## src/rtl/apb_pkg.sv

```systemverilog
// Shared APB types and default widths for the APB requester and its slaves.
package apb_pkg;
  localparam int APB_ADDR_WIDTH = 1;
  localparam int APB_DATA_WIDTH = 32;

  typedef enum logic [1:0] {IDLE, SETUP, ACCESS} apb_state_e;

  typedef struct packed {
    logic [APB_DATA_WIDTH-1:0] rdata;
    logic                      err;
  } apb_rsp_t;
endpackage

```

## src/rtl/apb_master.sv

```systemverilog
// APB3 requester: valid/ready command in, SETUP/ACCESS transfer out, one-entry
// response slot back, with a bounded PREADY wait so a hung slave cannot stall us.
module apb_master
  import apb_pkg::*;
#(
  parameter int ADDR_WIDTH     = APB_ADDR_WIDTH,
  parameter int DATA_WIDTH     = APB_DATA_WIDTH,
  parameter int TIMEOUT_CYCLES = 16
) (
  input  logic                  PCLK,
  input  logic                  PRESETn,
  input  logic                  req_valid,
  output logic                  req_ready,
  input  logic [ADDR_WIDTH-1:0] req_addr,
  input  logic                  req_write,
  input  logic [DATA_WIDTH-1:0] req_wdata,
  output logic                  rsp_valid,
  input  logic                  rsp_ready,
  output logic [DATA_WIDTH-1:0] rsp_rdata,
  output logic                  rsp_err,
  output logic [ADDR_WIDTH-1:0] PADDR,
  output logic                  PSEL,
  output logic                  PENABLE,
  output logic                  PWRITE,
  output logic [DATA_WIDTH-1:0] PWDATA,
  input  logic                  PREADY,
  input  logic [DATA_WIDTH-1:0] PRDATA,
  input  logic                  PSLVERR
);
  localparam int CW = (TIMEOUT_CYCLES > 0) ? $clog2(TIMEOUT_CYCLES + 1) : 1;

  apb_state_e            state_q, state_d;
  logic [CW-1:0]         cnt_q, cnt_d;
  logic [ADDR_WIDTH-1:0] addr_q;
  logic                  write_q;
  logic [DATA_WIDTH-1:0] wdata_q;
  logic                  rsp_valid_q, rsp_valid_d;
  apb_rsp_t              rsp_q, rsp_d;
  logic                  accept, timeout;

  assign accept  = req_valid && req_ready;
  // Fires on the last permitted waiting cycle, so ACCESS lasts at most TIMEOUT_CYCLES.
  assign timeout = (TIMEOUT_CYCLES != 0) && (int'(cnt_q) == TIMEOUT_CYCLES - 1);

  always_comb begin
    state_d     = state_q;
    cnt_d       = cnt_q;
    rsp_valid_d = rsp_valid_q;
    rsp_d       = rsp_q;
    req_ready   = 1'b0;
    PSEL        = 1'b0;
    PENABLE     = 1'b0;
    if (rsp_valid_q && rsp_ready) rsp_valid_d = 1'b0;
    unique case (state_q)
      IDLE: begin
        // PRESETn term keeps req_ready low while reset is held.
        req_ready = PRESETn && (!rsp_valid_q || rsp_ready);
        if (req_valid && req_ready) state_d = SETUP;
      end
      SETUP: begin
        PSEL    = 1'b1;
        state_d = ACCESS;
      end
      ACCESS: begin
        PSEL    = 1'b1;
        PENABLE = 1'b1;
        if (PREADY) begin
          rsp_valid_d = 1'b1;
          rsp_d.err   = PSLVERR;
          rsp_d.rdata = PWRITE ? '0 : APB_DATA_WIDTH'(PRDATA);
          cnt_d       = '0;
          state_d     = IDLE;
        end else if (timeout) begin
          rsp_valid_d = 1'b1;
          rsp_d.err   = 1'b1;
          rsp_d.rdata = '0;
          cnt_d       = '0;
          state_d     = IDLE;
        end else if (TIMEOUT_CYCLES != 0 && cnt_q != '1) begin
          cnt_d = cnt_q + 1'b1;
        end
      end
      default: state_d = IDLE;
    endcase
  end

  always_ff @(posedge PCLK or negedge PRESETn) begin
    if (!PRESETn) begin
      state_q     <= IDLE;
      cnt_q       <= '0;
      rsp_valid_q <= 1'b0;
      rsp_q       <= '0;
      addr_q      <= '0;
      write_q     <= 1'b0;
      wdata_q     <= '0;
    end else begin
      state_q     <= state_d;
      cnt_q       <= cnt_d;
      rsp_valid_q <= rsp_valid_d;
      rsp_q       <= rsp_d;
      if (accept) begin
        addr_q  <= req_addr;
        write_q <= req_write;
        wdata_q <= req_wdata;
      end
    end
  end

  assign PADDR     = addr_q;
  assign PWRITE    = write_q;
  assign PWDATA    = wdata_q;
  assign rsp_valid = rsp_valid_q;
  assign rsp_rdata = rsp_q.rdata[DATA_WIDTH-1:0];
  assign rsp_err   = rsp_q.err;
endmodule

```

## config.mk

```make
export PLATFORM = asap7
export DESIGN_NAME = apb_master
export DESIGN_NICKNAME = d
export VERILOG_FILES = /design/src/rtl/apb_pkg.sv /design/src/rtl/apb_master.sv
export SDC_FILE = /design/constraint.sdc
export NUM_CORES = 1
export LEC_CHECK = 0
export ABC_AREA = 1
export BUFFER_PORTS_ARGS = -buffer_cell BUFx4_ASAP7_75t_R
export CAP_MARGIN = 15
export CORE_ASPECT_RATIO = 1.25
export CORE_MARGIN = 1.5
export CORE_UTILIZATION = 25
export CORNER = BC
export CTS_CLUSTER_DIAMETER = 10
export DETAILED_ROUTE_END_ITERATION = 7
export PLACE_DENSITY = 0.47
export SYNTH_ARGS = -nofsm -noshare
export SYNTH_HDL_FRONTEND = slang
export SYNTH_SLANG_ARGS = --single-unit
```

## constraint.sdc

```tcl
# times in ps, capacitances in fF
create_clock -name PCLK -period 250 [get_ports PCLK]
set_input_delay 75 -clock PCLK [delete_from_list [all_inputs] [get_ports PCLK]]
set_output_delay 75 -clock PCLK [all_outputs]
set_load 2 [all_outputs]
```

## asap7_excerpts/config.mk

```make
# From asap7/config.mk (excerpt)
# A value set with ?= is a default, which the design's own settings replace.
export DONT_USE_CELLS          = *x1p*_ASAP7* *xp*_ASAP7*
export DONT_USE_CELLS          += SDF* ICG*
export PLACE_DENSITY ?= 0.60
export MIN_ROUTING_LAYER       ?= M2
export MIN_CLK_ROUTING_LAYER   ?= M4
export MAX_ROUTING_LAYER       ?= M7
```

## asap7_excerpts/tech.lef

```lef
# From asap7/lef/asap7_tech_1x_201209.lef (excerpt)
LAYER M1
  TYPE ROUTING ;
  DIRECTION VERTICAL ;
  PITCH 0.036 ;
  WIDTH 0.018 ;
END M1
LAYER M2
  TYPE ROUTING ;
  DIRECTION HORIZONTAL ;
  WIDTH 0.018 ;
  PITCH 0.045 0.036 ;
END M2
LAYER M3
  TYPE ROUTING ;
  DIRECTION VERTICAL ;
  PITCH 0.036 ;
  WIDTH 0.018 ;
END M3
LAYER M4
  TYPE ROUTING ;
  DIRECTION HORIZONTAL ;
  PITCH 0.048 ;
  WIDTH 0.024 ;
END M4
LAYER M5
  TYPE ROUTING ;
  DIRECTION VERTICAL ;
  PITCH 0.048 ;
  WIDTH 0.024 ;
END M5
LAYER M6
  TYPE ROUTING ;
  DIRECTION HORIZONTAL ;
  PITCH 0.064 ;
  WIDTH 0.032 ;
END M6
LAYER M7
  TYPE ROUTING ;
  DIRECTION VERTICAL ;
  PITCH 0.064 ;
  WIDTH 0.032 ;
  TYPE ROUTING ;
  DIRECTION VERTICAL ;
END M7
# From asap7/lef/asap7sc7p5t_28_R_1x_220121a.lef (excerpt)
SITE asap7sc7p5t
  CLASS CORE ;
  SIZE 0.054 BY 0.270 ;
END asap7sc7p5t
```

## asap7_excerpts/setRC.tcl

```tcl
# From asap7/setRC.tcl (excerpt)
# Resistance in kohm and capacitance in fF, per um of wire. Final timing uses extracted values instead.
set_layer_rc -layer M2 -resistance 4.62311E-02 -capacitance 1.84542E-01
set_layer_rc -layer M3 -resistance 3.63251E-02 -capacitance 1.53955E-01
set_layer_rc -layer M4 -resistance 2.03083E-02 -capacitance 1.89434E-01
set_layer_rc -layer M5 -resistance 1.93005E-02 -capacitance 1.71593E-01
set_layer_rc -layer M6 -resistance 1.18619E-02 -capacitance 1.76146E-01
set_layer_rc -layer M7 -resistance 1.25311E-02 -capacitance 1.47030E-01
set_wire_rc -signal -resistance 3.23151E-02 -capacitance 1.73323E-01
set_wire_rc -clock -resistance 5.13971E-02 -capacitance 1.44549E-01
```

## asap7_excerpts/cells.lib

```liberty
/* An excerpt, not the whole library; the values are those that the flow read. It holds, for a
   selection of cell families, the type with the most total area after synthesis of run 1. Some
   cells of the worst setup path after synthesis of run 1 are included. Some of that path's arcs
   have their delay table, in full. All files have the units and conditions of the first. Everything
   else is left out. */
/* asap7/lib/NLDM/asap7sc7p5t_INVBUF_RVT_FF_nldm_220122.lib.gz */
library (asap7sc7p5t_INVBUF_RVT_FF_nldm_211120) {
  delay_model : table_lookup;
  capacitive_load_unit (1,ff);
  leakage_power_unit : "1pW";
  time_unit : "1ps";
  voltage_unit : "1V";
  nom_temperature : 0;
  nom_voltage : 0.77;
  operating_conditions (PVT_0P77V_0C) {
    process : 1;
    temperature : 0;
    voltage : 0.77;
  }
  lu_table_template (delay_template_7x7_x1) {
    variable_1 : input_net_transition;
    variable_2 : total_output_net_capacitance;
  }
  cell (BUFx2_ASAP7_75t_R) {
    area : 0.0729;
    pin (Y) {
      direction : output;
      function : "A";
      timing () {
        related_pin : "A";
        timing_sense : positive_unate;
        timing_type : combinational;
        cell_rise (delay_template_7x7_x1) {
          index_1 ("5, 10, 20, 40, 80, 160, 320");
          index_2 ("1.44, 2.88, 5.76, 11.52, 23.04, 46.08, 92.16");
          values ( \
            "12.833, 15.1458, 19.2469, 27.0069, 42.2618, 72.6543, 133.354", \
            "14.375, 16.6819, 20.7855, 28.5441, 43.7948, 74.1835, 134.892", \
            "17.1077, 19.4002, 23.4934, 31.2509, 46.5124, 76.8973, 137.61", \
            "20.8177, 23.184, 27.2907, 35.1222, 50.3904, 80.7705, 141.482", \
            "25.6039, 28.1015, 32.3042, 40.0777, 55.4388, 85.8452, 146.558", \
            "31.6728, 34.398, 38.8072, 46.5747, 61.8341, 92.0182, 152.527", \
            "38.4882, 41.6179, 46.4592, 54.3858, 69.8277, 100.137, 160.306" \
          );
        }
      }
    }
    pin (A) {
      direction : input;
      capacitance : 0.577042;
      rise_capacitance : 0.577042;
      fall_capacitance : 0.576706;
    }
  }
  cell (INVx1_ASAP7_75t_R) {
    area : 0.04374;
    leakage_power () {
      value : 32.6162;
    }
    pin (Y) {
      direction : output;
      function : "!A";
    }
    pin (A) {
      direction : input;
      capacitance : 0.683716;
      rise_capacitance : 0.683678;
      fall_capacitance : 0.683716;
    }
  }
}
/* asap7/lib/NLDM/asap7sc7p5t_OA_RVT_FF_nldm_211120.lib.gz */
library (asap7sc7p5t_OA_RVT_FF_nldm_211120) {
  cell (OAI21x1_ASAP7_75t_R) {
    area : 0.11664;
    leakage_power () {
      value : 91.5746;
    }
    pin (Y) {
      direction : output;
      function : "(!A1 * !A2) + (!B)";
    }
    pin (A1) {
      direction : input;
      capacitance : 1.23921;
      rise_capacitance : 1.23921;
      fall_capacitance : 1.22492;
    }
    pin (A2) {
      direction : input;
      capacitance : 1.07892;
      rise_capacitance : 1.07761;
      fall_capacitance : 1.07892;
    }
    pin (B) {
      direction : input;
      capacitance : 1.37889;
      rise_capacitance : 1.37827;
      fall_capacitance : 1.37889;
    }
  }
}
/* asap7/lib/NLDM/asap7sc7p5t_SIMPLE_RVT_FF_nldm_211120.lib.gz */
library (asap7sc7p5t_SIMPLE_RVT_FF_nldm_250407) {
  lu_table_template (delay_template_7x7) {
    variable_1 : input_net_transition;
    variable_2 : total_output_net_capacitance;
  }
  cell (NAND2x2_ASAP7_75t_R) {
    area : 0.1458;
    pin (Y) {
      direction : output;
      function : "(!A) + (!B)";
      timing () {
        related_pin : "A";
        timing_sense : negative_unate;
        timing_type : combinational;
        cell_rise (delay_template_7x7) {
          index_1 ("5, 10, 20, 40, 80, 160, 320");
          index_2 ("1.44, 2.88, 5.76, 11.52, 23.04, 46.08, 92.16");
          values ( \
            "7.70223, 9.71987, 13.6363, 21.3366, 36.6264, 67.135, 128.084", \
            "9.34862, 11.3785, 15.3199, 23.0438, 38.3531, 68.8662, 129.848", \
            "12.2252, 14.6549, 18.7669, 26.515, 41.8539, 72.3806, 133.367", \
            "16.3774, 19.5022, 24.8643, 33.517, 48.88, 79.4439, 140.475", \
            "22.4811, 26.5498, 33.5988, 44.9362, 62.9085, 93.5507, 154.657", \
            "31.7285, 37.1278, 46.3945, 61.2255, 84.9883, 121.485, 183.076", \
            "46.8582, 53.7978, 65.5195, 85.1937, 116.415, 164.683, 238.864" \
          );
        }
      }
    }
    pin (A) {
      direction : input;
      capacitance : 2.09909;
      rise_capacitance : 2.09909;
      fall_capacitance : 2.03619;
    }
    pin (B) {
      direction : input;
      capacitance : 2.22176;
      rise_capacitance : 2.21795;
      fall_capacitance : 2.22176;
    }
  }
}
/* asap7/lib/NLDM/asap7sc7p5t_SEQ_RVT_FF_nldm_220123.lib */
library (asap7sc7p5t_SEQ_RVT_FF_nldm_220123) {
  lu_table_template (delay_template_7x7) {
    variable_1 : input_net_transition;
    variable_2 : total_output_net_capacitance;
  }
  cell (DFFASRHQNx1_ASAP7_75t_R) {
    area : 0.37908;
    leakage_power () {
      value : 190.671;
    }
    pin (QN) {
      direction : output;
      function : "IQN";
      timing () {
        related_pin : "CLK";
        timing_sense : non_unate;
        timing_type : rising_edge;
        cell_fall (delay_template_7x7) {
          index_1 ("5, 10, 20, 40, 80, 160, 320");
          index_2 ("0.72, 1.44, 2.88, 5.76, 11.52, 23.04, 46.08");
          values ( \
            "36.5224, 40.4407, 46.7566, 56.3899, 71.9257, 99.6584, 153.253", \
            "38.0546, 41.9779, 48.2945, 57.9249, 73.4601, 101.169, 154.744", \
            "40.8568, 44.7739, 51.0991, 60.73, 76.2625, 103.966, 157.508", \
            "45.0069, 48.9207, 55.2367, 64.8754, 80.4174, 108.155, 161.747", \
            "50.5199, 54.4289, 60.7485, 70.3828, 85.9414, 113.695, 167.257", \
            "57.7569, 61.6462, 67.9493, 77.5765, 93.1119, 120.851, 174.49", \
            "66.8251, 70.6945, 76.9778, 86.5942, 102.135, 129.85, 183.41" \
          );
        }
      }
    }
    pin (CLK) {
      direction : input;
      capacitance : 0.503152;
      rise_capacitance : 0.503152;
      fall_capacitance : 0.502958;
    }
    pin (D) {
      direction : input;
      capacitance : 0.623429;
      rise_capacitance : 0.623429;
      fall_capacitance : 0.620511;
    }
    pin (RESETN) {
      direction : input;
      capacitance : 0.802909;
      rise_capacitance : 0.802909;
      fall_capacitance : 0.800303;
    }
    pin (SETN) {
      direction : input;
      capacitance : 1.16446;
      rise_capacitance : 1.16211;
      fall_capacitance : 1.16446;
    }
    ff (IQN,IQNN) {
      clear : "!SETN";
      clocked_on : "CLK";
      next_state : "!D";
      preset : "!RESETN";
    }
  }
}
```

; ---- The excerpt's cells in the synthesized netlist of run 1
[synth_cells_by_type]
columns = cell_type, count, area_um2
row1 = DFFASRHQNx1, 75, 28.431
row2 = OAI21x1, 75, 8.748
row3 = INVx1, 142, 6.211
row4 = BUFx2, 11, 0.802
row5 = NAND2x2, 2, 0.292
row6 = types not in the excerpt (18), 105, 10.191
row7 = all cells, 410, 54.675

; ---- Worst setup path after synthesis of run 1, arc by arc
; OpenSTA, ideal clock, no wires.
[synth_path_start]
path_kind = reg2out
launch_clk_at_ps = 0.0
[synth_path_arcs]
columns = cell_type, pins, edge_in_out, input_slew_ps, load_cap_fF, cell_delay_ps, out_arrival_ps
row1 = DFFASRHQNx1, CLK->QN, rise->fall, 0.0, 3.69, 47.9, 47.9
row2 = NAND2x2, A->Y, fall->rise, 30.7, 10.35, 28.6, 76.5
row3 = BUFx2, A->Y, rise->rise, 39.5, 7.53, 29.6, 106.1
row4 = NAND2x1, A->Y, rise->fall, 25.8, 2.00, 11.5, 117.6
[synth_path_end]
t_arrival_ps = 117.6
required_ps = 175.0
slack_ps = 57.4

==> metrics.md, run 1 <==
| Metric | Value |
|---|---|
| Area delta synth->final | 40.43% |
| Starting DRT DRC Count | 61 |
| CTS H-tree lvls | 3 |
| Xor/xnor share of the synthesized area | 0 |
| Area fraction in compound gates after synthesis | 0.1720 |
| Ys flop type | DFFASRHQNx1 |
| Leak Pwr | 33.77 nW |
| Initial Utilization | 0.2561 |
| First-pass GRT wire length | 2.122 mm |
| Worst Hold Launch | rsp_ready |
| Post-Syn Area | 54.68 um^2 |
| CTS Hold Buffers Added | 0 |
| Post-synth top cells | INVx1, DFFASRHQNx1, OAI21x1, NAND2x1, OR4x1 |
| Fillers | 1114 |
| Min-Delay Path Class | in -> reg |
| Worst Path Required | 175 ps |
| Setup TNS | 0 ps |
| Largest family of logic cells by synthesized area | compound AO/OA/AOI/OAI gates |
| Most frequent cell after synthesis | INVx1 |
| Largest net degree at the start of global routing | 76 |
| Footprint of the multi-input gates | 18.17 um^2 |
| Final setup fails | 0 |
| Post-detailed-placement half-perimeter wirelength | 1.015 mm |
| Routed vias/inst | 5.278 |
| Clock Path Buffers | 2 |
| DRC viols | 0 |
| Clock Latency Late Sink | 47 ps |
| Yosys cell types | 23 |
| Clock Sink Count | 75 |
| Hold path endpoint | rsp_valid |
| Clock slew at reported path FFs | 19 ps |
| I/O pin cnt | 143 |
| RSZ-0062 raised after global routing | no |
| Die area | 317.0 um^2 |
| FF+latch area | 28.43 um^2 |
| Reg2Reg Setup Slack | 66 ps |
| Cell Area, Placed | 75.25 um^2 |
| FFs w/ async S/R, synth | 1.000 |
| Synth top area share | 0.5200 |
| CP endpoint kind | output port |
| Final Hold Violating Endpoints | 0 |
| IO buf count | 142 |
| Adder-cell area share of the yosys netlist | 0 |
| Max_cap viols | 0 |
| Final Cell Area | 76.78 um^2 |
| Pwr dens | 25640 mW/mm^2 |
| Detailed-router iteration count before antenna repair | 3 |
| Critical R2R Capture | rsp_rdata[11] |
| CTS Buf Count | 9 |
| Fraction of layout cells with a size suffix above 1 | 0.2805 |
| GR Util All Layers | 0.05198 |
| Crit Path Category | reg -> out |
| TritonCTS clock tree | done |
| Crit Reg-Reg Startpoint | state_q[1] |
| Tightest Pin Transition | 138.7 ps |
| Die extent in y | 19.53 um |
| Final ANT Viol Nets | 0 |
| Post-cts sizing count | 0 |
| Rel. slew slack | 0.5666 |
| Simple-gate share of the synthesized area | 0.1603 |
| Reg2reg path depth | 5 |
| Ant diodes | 0 |
| CTS root buffer | BUFx4 |
| Cell taking the most area after synthesis | DFFASRHQNx1 |
| Setup bufs post-CTS | 0 |
| Post-Syn Instances | 410 |
| Maximum clock rate | 4212 MHz |
| Flop and latch count out of synthesis | 75 |
| Tmin final | 237.4 ps |
| Slew Viols, Final | 0 |
| Top cells by area, synth | DFFASRHQNx1, OAI21x1, INVx1, NAND2x1, OR4x1 |
| FP Rows | 60 |
| WP data arrival | 162 ps |
| Routed wire per std cell | 1.766 um |
| Layout Skew | 2.549 ps |
| Post-synthesis sequential area ratio | 0.5200 |
| Total Wirelength | 1.326 mm |
| CP Launch Type | flip-flop |
| Hold Crit Depth | 2 |
| Vias | 3964 |
| Horiz. Die Dim | 16.23 um |
| Worst VDD drop | 4.322 mV |
| Max Fanout on Critical Path | 6 |
| YS warnings | 1 |
| Area of the core | 213.5 um^2 |
| Vias in the first global route | 4003 |
| Status | complete, no violations |
| NumNets Final | 699 |
| Routability cong. | 0.5298 |
| Tcrit/Tclk final | 0.9496 |
| Grt ovf | 0 |
| Avg Inst Size Synth | 0.1334 um^2 |
-- sequential cells by signal, indices dropped and copies added, names as in the netlist --
signal     count
cnt_q          5
state_q        2
PWRITE         1
PADDR          1
rsp_rdata     32
rsp_err        1
PWDATA        32
rsp_valid      1
-- routing by layer --
layer  part of all wire  vias to the layer above  track usage  routed length, um
M4                 0.15                       62      0.04025                199
M2                 0.38                     2096       0.1093                504
M1                    -                     1575            -                  -
M5                0.041                        0      0.01702                 55
M3                 0.43                      231      0.09180                568
M6                    0                        0            0                  0
M7                    0                        -            0                  0
-- stage by stage --
step	utilization	hold WS (ps)	std cells	worst slack, ps	power [mW]
after detailed placement	0.3525	38.09	736	31.56	1.710
after floorplan	-	36.88	484	57.41	1.285
after CTS	0.3597	34.24	751	10.30	1.999
after global routing	0.3597	33.23	751	4.823	2.057
final	0.3597	36.87	751	12.61	1.969
after global placement	0.3525	37.78	736	31.66	1.705
-- power by group --
group	internal [mW]	switching (mW)	total (mW)
combinational	0.455	0.448	0.903
sequential	0.661	0.115	0.777
clock	0.126	0.163	0.289
total	1.24	0.726	1.97
-- worst max-delay path by stage --
stage	from	to	slack (ps)	depth (start not counted)
finish	state_q[1]	PSEL	13	4
global route	state_q[1]	PSEL	5	4
CTS	state_q[1]	PSEL	10	4
detailed placement	rsp_ready	req_ready	32	4
global placement	rsp_ready	req_ready	32	4
floorplan	state_q[0]	PSEL	57	3
-- kinds of logic (layout without fill, tap and decap cells) --
family	count (synthesis)	in the layout
buffers and inverters	164	311
AND/OR/NAND/NOR	89	89
AO/OA/AOI/OAI	81	81
flip-flops	75	75
other	1	75
-- layout make-up --
class / count / share of cell area
tie cells: 75 / 0.04273
inverters: 145 / 0.08355
repair buffers: 151 / 0.2013
multi-input cells: 170 / 0.2366
well taps: 120 / 0.04558
clock inverters: 4 / 0.003988
flip-flops and latches: 75 / 0.3703
clock buffers: 11 / 0.01595
-- worst max-delay path, cell delays in order (launching register included) --
cell and delay (ps):
DFFASRHQNx1 49, INVx2 12, NAND2x2 16, NAND2x1 15, BUFx4 21
-- cells in the final DEF (no fill, tap or decap), types with 2 or more instances in the layout --
cell type / instances
INVx3: 3
INVx4: 2
DFFASRHQNx1: 75
TIEHIx1: 75
OAI21x1: 75
BUFx4: 151
NAND2x1: 44
INVx2: 2
AOI21x1: 4
BUFx6f: 3
INVx1: 142
NOR2x2: 2
NAND2x2: 2
NOR2x1: 3
OR4x1: 32
BUFx3: 6
Power figures use the tool's default switching activity.
==> inputs of run 2 (changes only) <==
--- a/config.mk
+++ b/config.mk
@@ -5,7 +5,7 @@
 export SDC_FILE = /design/constraint.sdc
 export NUM_CORES = 1
 export LEC_CHECK = 0
-export ABC_AREA = 1
+export ABC_AREA = 0
 export BUFFER_PORTS_ARGS = -buffer_cell BUFx4_ASAP7_75t_R
 export CAP_MARGIN = 15
 export CORE_ASPECT_RATIO = 1.25
@@ -14,7 +14,7 @@
 export CORNER = BC
 export CTS_CLUSTER_DIAMETER = 10
 export DETAILED_ROUTE_END_ITERATION = 7
-export PLACE_DENSITY = 0.47
+export PLACE_DENSITY = 0.48
 export SYNTH_ARGS = -nofsm -noshare
 export SYNTH_HDL_FRONTEND = slang
 export SYNTH_SLANG_ARGS = --single-unit
==> run 2 against run 1 <==
Clock skew is 0.15 ps higher. Highest routed layer unchanged. Critical path type unchanged. Register-to-register slack worse by 5 ps. Combinational power is 7.0% lower. Sequential share of layout area is 4.0 points higher. Global-route usage is 0.20 points lower. Wire length is 14% lower. Design area is 9.8% lower. Total power is 2.2% lower. Critical endpoint unchanged. Hold slack worse by 14 ps.
==> metrics.md, run 2 <==
| Metric | Value |
|---|---|
| Status | complete, no violations |
| Slew Viols, Final | 0 |
| Top cells by area, synth | DFFASRHQNx1, AO22x1, INVx1, NOR2x1, AO21x1 |
| Post-detailed-placement half-perimeter wirelength | 847.9 um |
| Ys flop type | DFFASRHQNx1 |
| YS warnings | 1 |
| Die extent in y | 18.33 um |
| Flop and latch count out of synthesis | 75 |
| DRC viols | 0 |
| Clock slew at reported path FFs | 17 ps |
| GR Util All Layers | 0.04996 |
| Critical R2R Capture | PWDATA[17] |
| Total Wirelength | 1.140 mm |
| Setup TNS | 0 ps |
| Worst VDD drop | 4.555 mV |
| Tmin final | 236.3 ps |
| I/O pin cnt | 143 |
| Footprint of the multi-input gates | 13.52 um^2 |
| Ant diodes | 0 |
| Most frequent cells in the layout | BUFx4, DFFASRHQNx1, TIEHIx1 |
| Tightest Pin Transition | 107.6 ps |
| IO buf count | 142 |
| Max_cap viols | 0 |
| Layout Skew | 2.703 ps |
| Die area | 279.6 um^2 |
| CTS root buffer | BUFx4 |
| Post-Syn Instances | 293 |
| Fillers | 925 |
| Clock Sink Count | 75 |
| Horiz. Die Dim | 15.26 um |
| Routability cong. | 0.5342 |
| FP Rows | 56 |
| Starting DRT DRC Count | 53 |
| Post-synthesis sequential area ratio | 0.6052 |
| Vias in the first global route | 3464 |
| Fraction of layout cells with a size suffix above 1 | 0.3608 |
| Leak Pwr | 30.24 nW |
| Avg Inst Size Synth | 0.1603 um^2 |
| Post-synth top cells | DFFASRHQNx1, INVx1, NOR2x1, AO22x1, AO21x1 |
| Wire length on M2 | 433 um |
| NumNets Final | 588 |
| Final setup fails | 0 |
| Area fraction in compound gates after synthesis | 0.1797 |
| Maximum clock rate | 4232 MHz |
| Simple-gate share of the synthesized area | 0.1046 |
| TritonCTS clock tree | done |
| M3 wire length | 517 um |
| FF+latch area | 28.43 um^2 |
| Initial Utilization | 0.2546 |
| Largest net degree at the start of global routing | 75 |
| CP Launch Type | flip-flop |
| Clock Latency Late Sink | 47 ps |
| Clock Path Buffers | 2 |
| Max Fanout on Critical Path | 3 |
| Cell taking the most area after synthesis | DFFASRHQNx1 |
| Reg2reg path depth | 6 |
| CP endpoint kind | output port |
| Largest family of logic cells by synthesized area | compound AO/OA/AOI/OAI gates |
| Grt ovf | 0 |
| Final ANT Viol Nets | 0 |
| Post-cts sizing count | 0 |
| Commonest non-fill, non-tap cell in the layout | BUFx4 |
| Pwr dens | 27830 mW/mm^2 |
| Min-Delay Path Class | in -> async |
| Vias | 3405 |
| Most frequent cell after synthesis | DFFASRHQNx1 |
| FFs w/ async S/R, synth | 1.000 |
| Util after Layout | 0.3752 |
| CTS H-tree lvls | 3 |
| Worst Path Required | 175 ps |
| Area delta synth->final | 47.36% |
| Adder-cell area share of the yosys netlist | 0 |
| WP data arrival | 161 ps |
| Area of the core | 184.5 um^2 |
| WL M4 | 106 um |
| Routed vias/inst | 5.379 |
| Yosys cell types | 31 |
| Synth top area share | 0.6052 |
| Xor/xnor share of the synthesized area | 0.003414 |
| Post-Syn Area | 46.98 um^2 |
| Tcrit/Tclk final | 0.9452 |
| First-pass GRT wire length | 1.773 mm |
| Crit Path Category | reg -> out |
| Reg2Reg Setup Slack | 61 ps |
| Rel. slew slack | 0.6638 |
| Final Hold Violating Endpoints | 0 |
| RSZ-0062 raised after global routing | no |
| Crit Reg-Reg Startpoint | state_q[0] |
| CTS Buf Count | 9 |
| Routed wire per std cell | 1.801 um |
| Detailed-router iteration count before antenna repair | 3 |
run 2: changes by cell type in the layout (fill, tap and decap cells not counted), sizes merged, moves of 2 or more:
cell | before | now
BUF | 162 | 164
INV | 149 | 79
AOI21 | 4 | 1
OAI21 | 75 | 4
AO22 | 0 | 32
AND3 | 1 | 3
AO21 | 1 | 36
OR4 | 32 | 2
OR3 | 1 | 3
NOR2 | 5 | 34
NAND2 | 46 | 4
run 2: what timing repair did:
item,in CTS,in global routing
setup endpoints to repair,1,1
cloned,0,0
setup buffers,2,1
hold buffers,0,0
run 2: final cells by class:
type,instances,area share
clock buffers,13,0.02275
clock inverters,3,0.003370
inverters,76,0.04928
multi-input cells,128,0.1952
flip-flops and latches,75,0.4107
well taps,112,0.04718
tie cells,75,0.04739
repair buffers,151,0.2241
run 2: metal layers:
metal,vias to the layer above,GRT usage,share of wire
M1,1288,-,-
M2,1853,0.1008,0.38
M3,183,0.09342,0.45
M4,81,0.02620,0.093
M5,0,0.02689,0.072
M6,0,0,0
M7,-,0,0
run 2: per-stage QoR:
| step | power, mW | cells | hold slack, ps | instance area (um^2) | setup slack [ps] |
|---|---|---|---|---|---|
| floorplan | 1.217 | 367 | 38.08 | 50.21 | 59.59 |
| global placement | 1.623 | 614 | 39.70 | 67.16 | 27.49 |
| detailed placement | 1.625 | 614 | 39.36 | 67.16 | 27.02 |
| CTS | 1.953 | 632 | 20.94 | 69.14 | 2.009 |
| global route | 2.004 | 633 | 19.17 | 69.23 | 7.321 |
| finish | 1.926 | 633 | 22.97 | 69.23 | 13.71 |
run 2: worst max path at each step:
stage                           from  cells after the start        end
after CTS                 state_q[1]                      4    PENABLE
after global placement     rsp_ready                      4  req_ready
final                     state_q[0]                      3       PSEL
after detailed placement   rsp_ready                      4  req_ready
after floorplan            rsp_ready                      5      PADDR
after global routing      state_q[1]                      4    PENABLE
run 2: critical path, cell delays in order (launching register included):
cell         delay, ps
DFFASRHQNx1         51
BUFx3               21
XOR2x2              24
BUFx4               18
run 2: cell families (layout without fill, tap and decap cells):
logic type	count (synthesis)	count (layout)
AO/OA/AOI/OAI	76	76
XOR/XNOR	1	1
AND/OR/NAND/NOR	51	51
other	1	75
flip-flops	75	75
buffers and inverters	89	243
run 2: report_power, final:
| group | total [mW] | switching [mW] | internal, mW |
|---|---|---|---|
| Combinational | 0.840 | 0.353 | 0.487 |
| Sequential | 0.763 | 0.0978 | 0.666 |
| Clock | 0.323 | 0.163 | 0.160 |
==> inputs of run 3 (changes only) <==
--- a/config.mk
+++ b/config.mk
@@ -14,7 +14,7 @@
 export CORNER = BC
 export CTS_CLUSTER_DIAMETER = 10
 export DETAILED_ROUTE_END_ITERATION = 7
-export PLACE_DENSITY = 0.48
+export PLACE_DENSITY = 0.46
 export SYNTH_ARGS = -nofsm -noshare
 export SYNTH_HDL_FRONTEND = slang
 export SYNTH_SLANG_ARGS = --single-unit
==> run 3 against run 2 <==
Total power is 0.97% lower. Via count is 0.18% higher. Non-clock buffer count stayed put. Critical endpoint is now PENABLE.
==> metrics.md, run 3 (synthesis gave the netlist of run 2 again) <==
| Metric | Value |
|---|---|
| Area delta synth->final | 46.68% |
| Post-detailed-placement half-perimeter wirelength | 881.6 um |
| Worst-path cell chain | NAND2x2 > INVx5 > BUFx4 |
| Tmin final | 240.7 ps |
| Max Fanout on Critical Path | 8 |
| Rel. slew slack | 0.5844 |
| Max stage delay on crit path | 56 ps |
| Grt ovf | 0 |
| TritonCTS clock tree | done |
| Layout Skew | 3.018 ps |
| Combinational share of power | 0.441 |
| CTS root buffer | BUFx4 |
| Min-Delay Path Class | reg -> reg |
| Clock Sink Count | 75 |
| Footprint of the multi-input gates | 13.52 um^2 |
| Util after Layout | 0.3734 |
| Area of the core | 184.5 um^2 |
| FF+latch area | 28.43 um^2 |
| Worst VDD drop | 3.880 mV |
| Sw power | 626.3 uW |
| CP endpoint kind | output port |
| Maximum clock rate | 4154 MHz |
| Fraction of layout cells with a size suffix above 1 | 0.3608 |
| Status | complete, no violations |
| RSZ-0062 raised after global routing | no |
| Share of power burned in the clock network | 0.159 |
| Net Sw Frac | 0.3283 |
| Ant diodes | 0 |
| GR Util All Layers | 0.05184 |
| Pwr dens | 27690 mW/mm^2 |
| Worst Path Required | 175 ps |
| Clock slew at reported path FFs | 19 ps |
| Most frequent cells in the layout | BUFx4, DFFASRHQNx1, TIEHIx1 |
| Die area | 279.6 um^2 |
| Fillers | 932 |
| Tcrit/Tclk final | 0.9628 |
| Slew Viols, Final | 0 |
| FP Rows | 56 |
| First-pass GRT wire length | 1.824 mm |
| Commonest non-fill, non-tap cell in the layout | BUFx4 |
| Detailed-router iteration count before antenna repair | 3 |
| Max_cap viols | 0 |
| WP data arrival | 166 ps |
| Routed wire per std cell | 1.863 um |
| Largest net degree at the start of global routing | 51 |
| Total Wirelength | 1.179 mm |
| Clock Latency Late Sink | 48 ps |
| Total power | 1.908 mW |
| Sequential power share | 0.401 |
| Final worst setup slack | 9.290 ps |
| NumNets Final | 588 |
| Vias in the first global route | 3380 |
| Final ANT Viol Nets | 0 |
| Initial Utilization | 0.2546 |
| Internal power | 1.281 mW |
| I/O pin cnt | 143 |
| Final setup fails | 0 |
| Clock Path Buffers | 2 |
| Pre-CTS setup slack | 27.06 ps |
| Horiz. Die Dim | 15.26 um |
| Die extent in y | 18.33 um |
| Vias | 3411 |
| Starting DRT DRC Count | 74 |
| Leak Pwr | 29.87 nW |
| Crit Path Category | reg -> out |
| CTS H-tree lvls | 3 |
| Tightest Pin Transition | 133.0 ps |
| Final Hold Violating Endpoints | 0 |
| Routed vias/inst | 5.389 |
| CTS Buf Count | 9 |
| Routability cong. | 0.5269 |
| IO buf count | 142 |
| DRC viols | 0 |
| CP Launch Type | flip-flop |
| Slowest-stage cell, CP | DFFASRHQNx1 |
| Setup TNS | 0 ps |
run 3: cell types whose count changed in the layout (fill, tap and decap cells not counted):
cell	change
BUFx3	+3
BUFx6f	-3
BUFx8	-2
INVx3	-1
INVx4	+2
INVx5	+1
run 3: critical path, delay by kind of cell, from the launching register on:
kind                   cells  cell delay (ps)
DFF                        1               56
buffers and inverters      2               34
and+or+nand+nor            1               25
run 3: what timing repair did:
action	4_1_cts	5_1_grt
endpoints found under the setup margin	1	0
gates resized for setup	0	0
endpoints found under the hold margin	0	0
hold buffers	0	0
setup buffers	3	0
run 3: worst paths after layout:
kind / from / to / slack, ps / cells after the start
max: state_q[0] / PENABLE / 9 / 3
max in group asynchronous: PRESETn / PWDATA[23] / 152 / 2
min in group asynchronous: PRESETn / rsp_err / 47 / 2
min reg2reg: rsp_err / rsp_err / 40 / 1
min: rsp_err / rsp_err / 40 / 1
max reg2reg: state_q[0] / PWDATA[28] / 57 / 5
run 3: cell type report:
cell class                      count  share of cell area
Clock buffer                       11             0.01777
Clock inverter                      5            0.006348
Inverter                           76             0.04951
Multi-Input combinational cell    128              0.1961
Sequential cell                    75              0.4126
Tap cell                          112             0.04740
Tie cell                           75             0.04761
Timing Repair Buffer              151              0.2226
run 3: per-layer routing:
metal / GRT usage / part of all wire / vias to the layer above / wire length [um]
M7: 0 / 0 / - / 0
M2: 0.1094 / 0.39 / 1828 / 459
M5: 0.03304 / 0.092 / 0 / 109
M3: 0.09195 / 0.44 / 194 / 517
M4: 0.02378 / 0.079 / 101 / 93
M1: - / - / 1288 / -
M6: 0 / 0 / 0 / 0
run 3: through the flow:
| stage | hold WS (ps) | instances | instance area (um^2) |
|---|---|---|---|
| after floorplan | 38.08 | 367 | 50.21 |
| after global placement | 39.42 | 614 | 66.98 |
| after detailed placement | 39.86 | 614 | 66.98 |
| after CTS | 40.01 | 633 | 68.91 |
| after global routing | 37.82 | 633 | 68.91 |
| final | 39.85 | 633 | 68.91 |
run 3: power by group through the flow:
stage | clock network [mW] | registers (mW) | logic, mW
finish | 0.303 | 0.764 | 0.841
global route | 0.326 | 0.774 | 0.884
CTS | 0.313 | 0.765 | 0.855
detailed placement | 0 | 0.779 | 0.845
global placement | 0 | 0.779 | 0.843
floorplan | 0 | 0.767 | 0.450
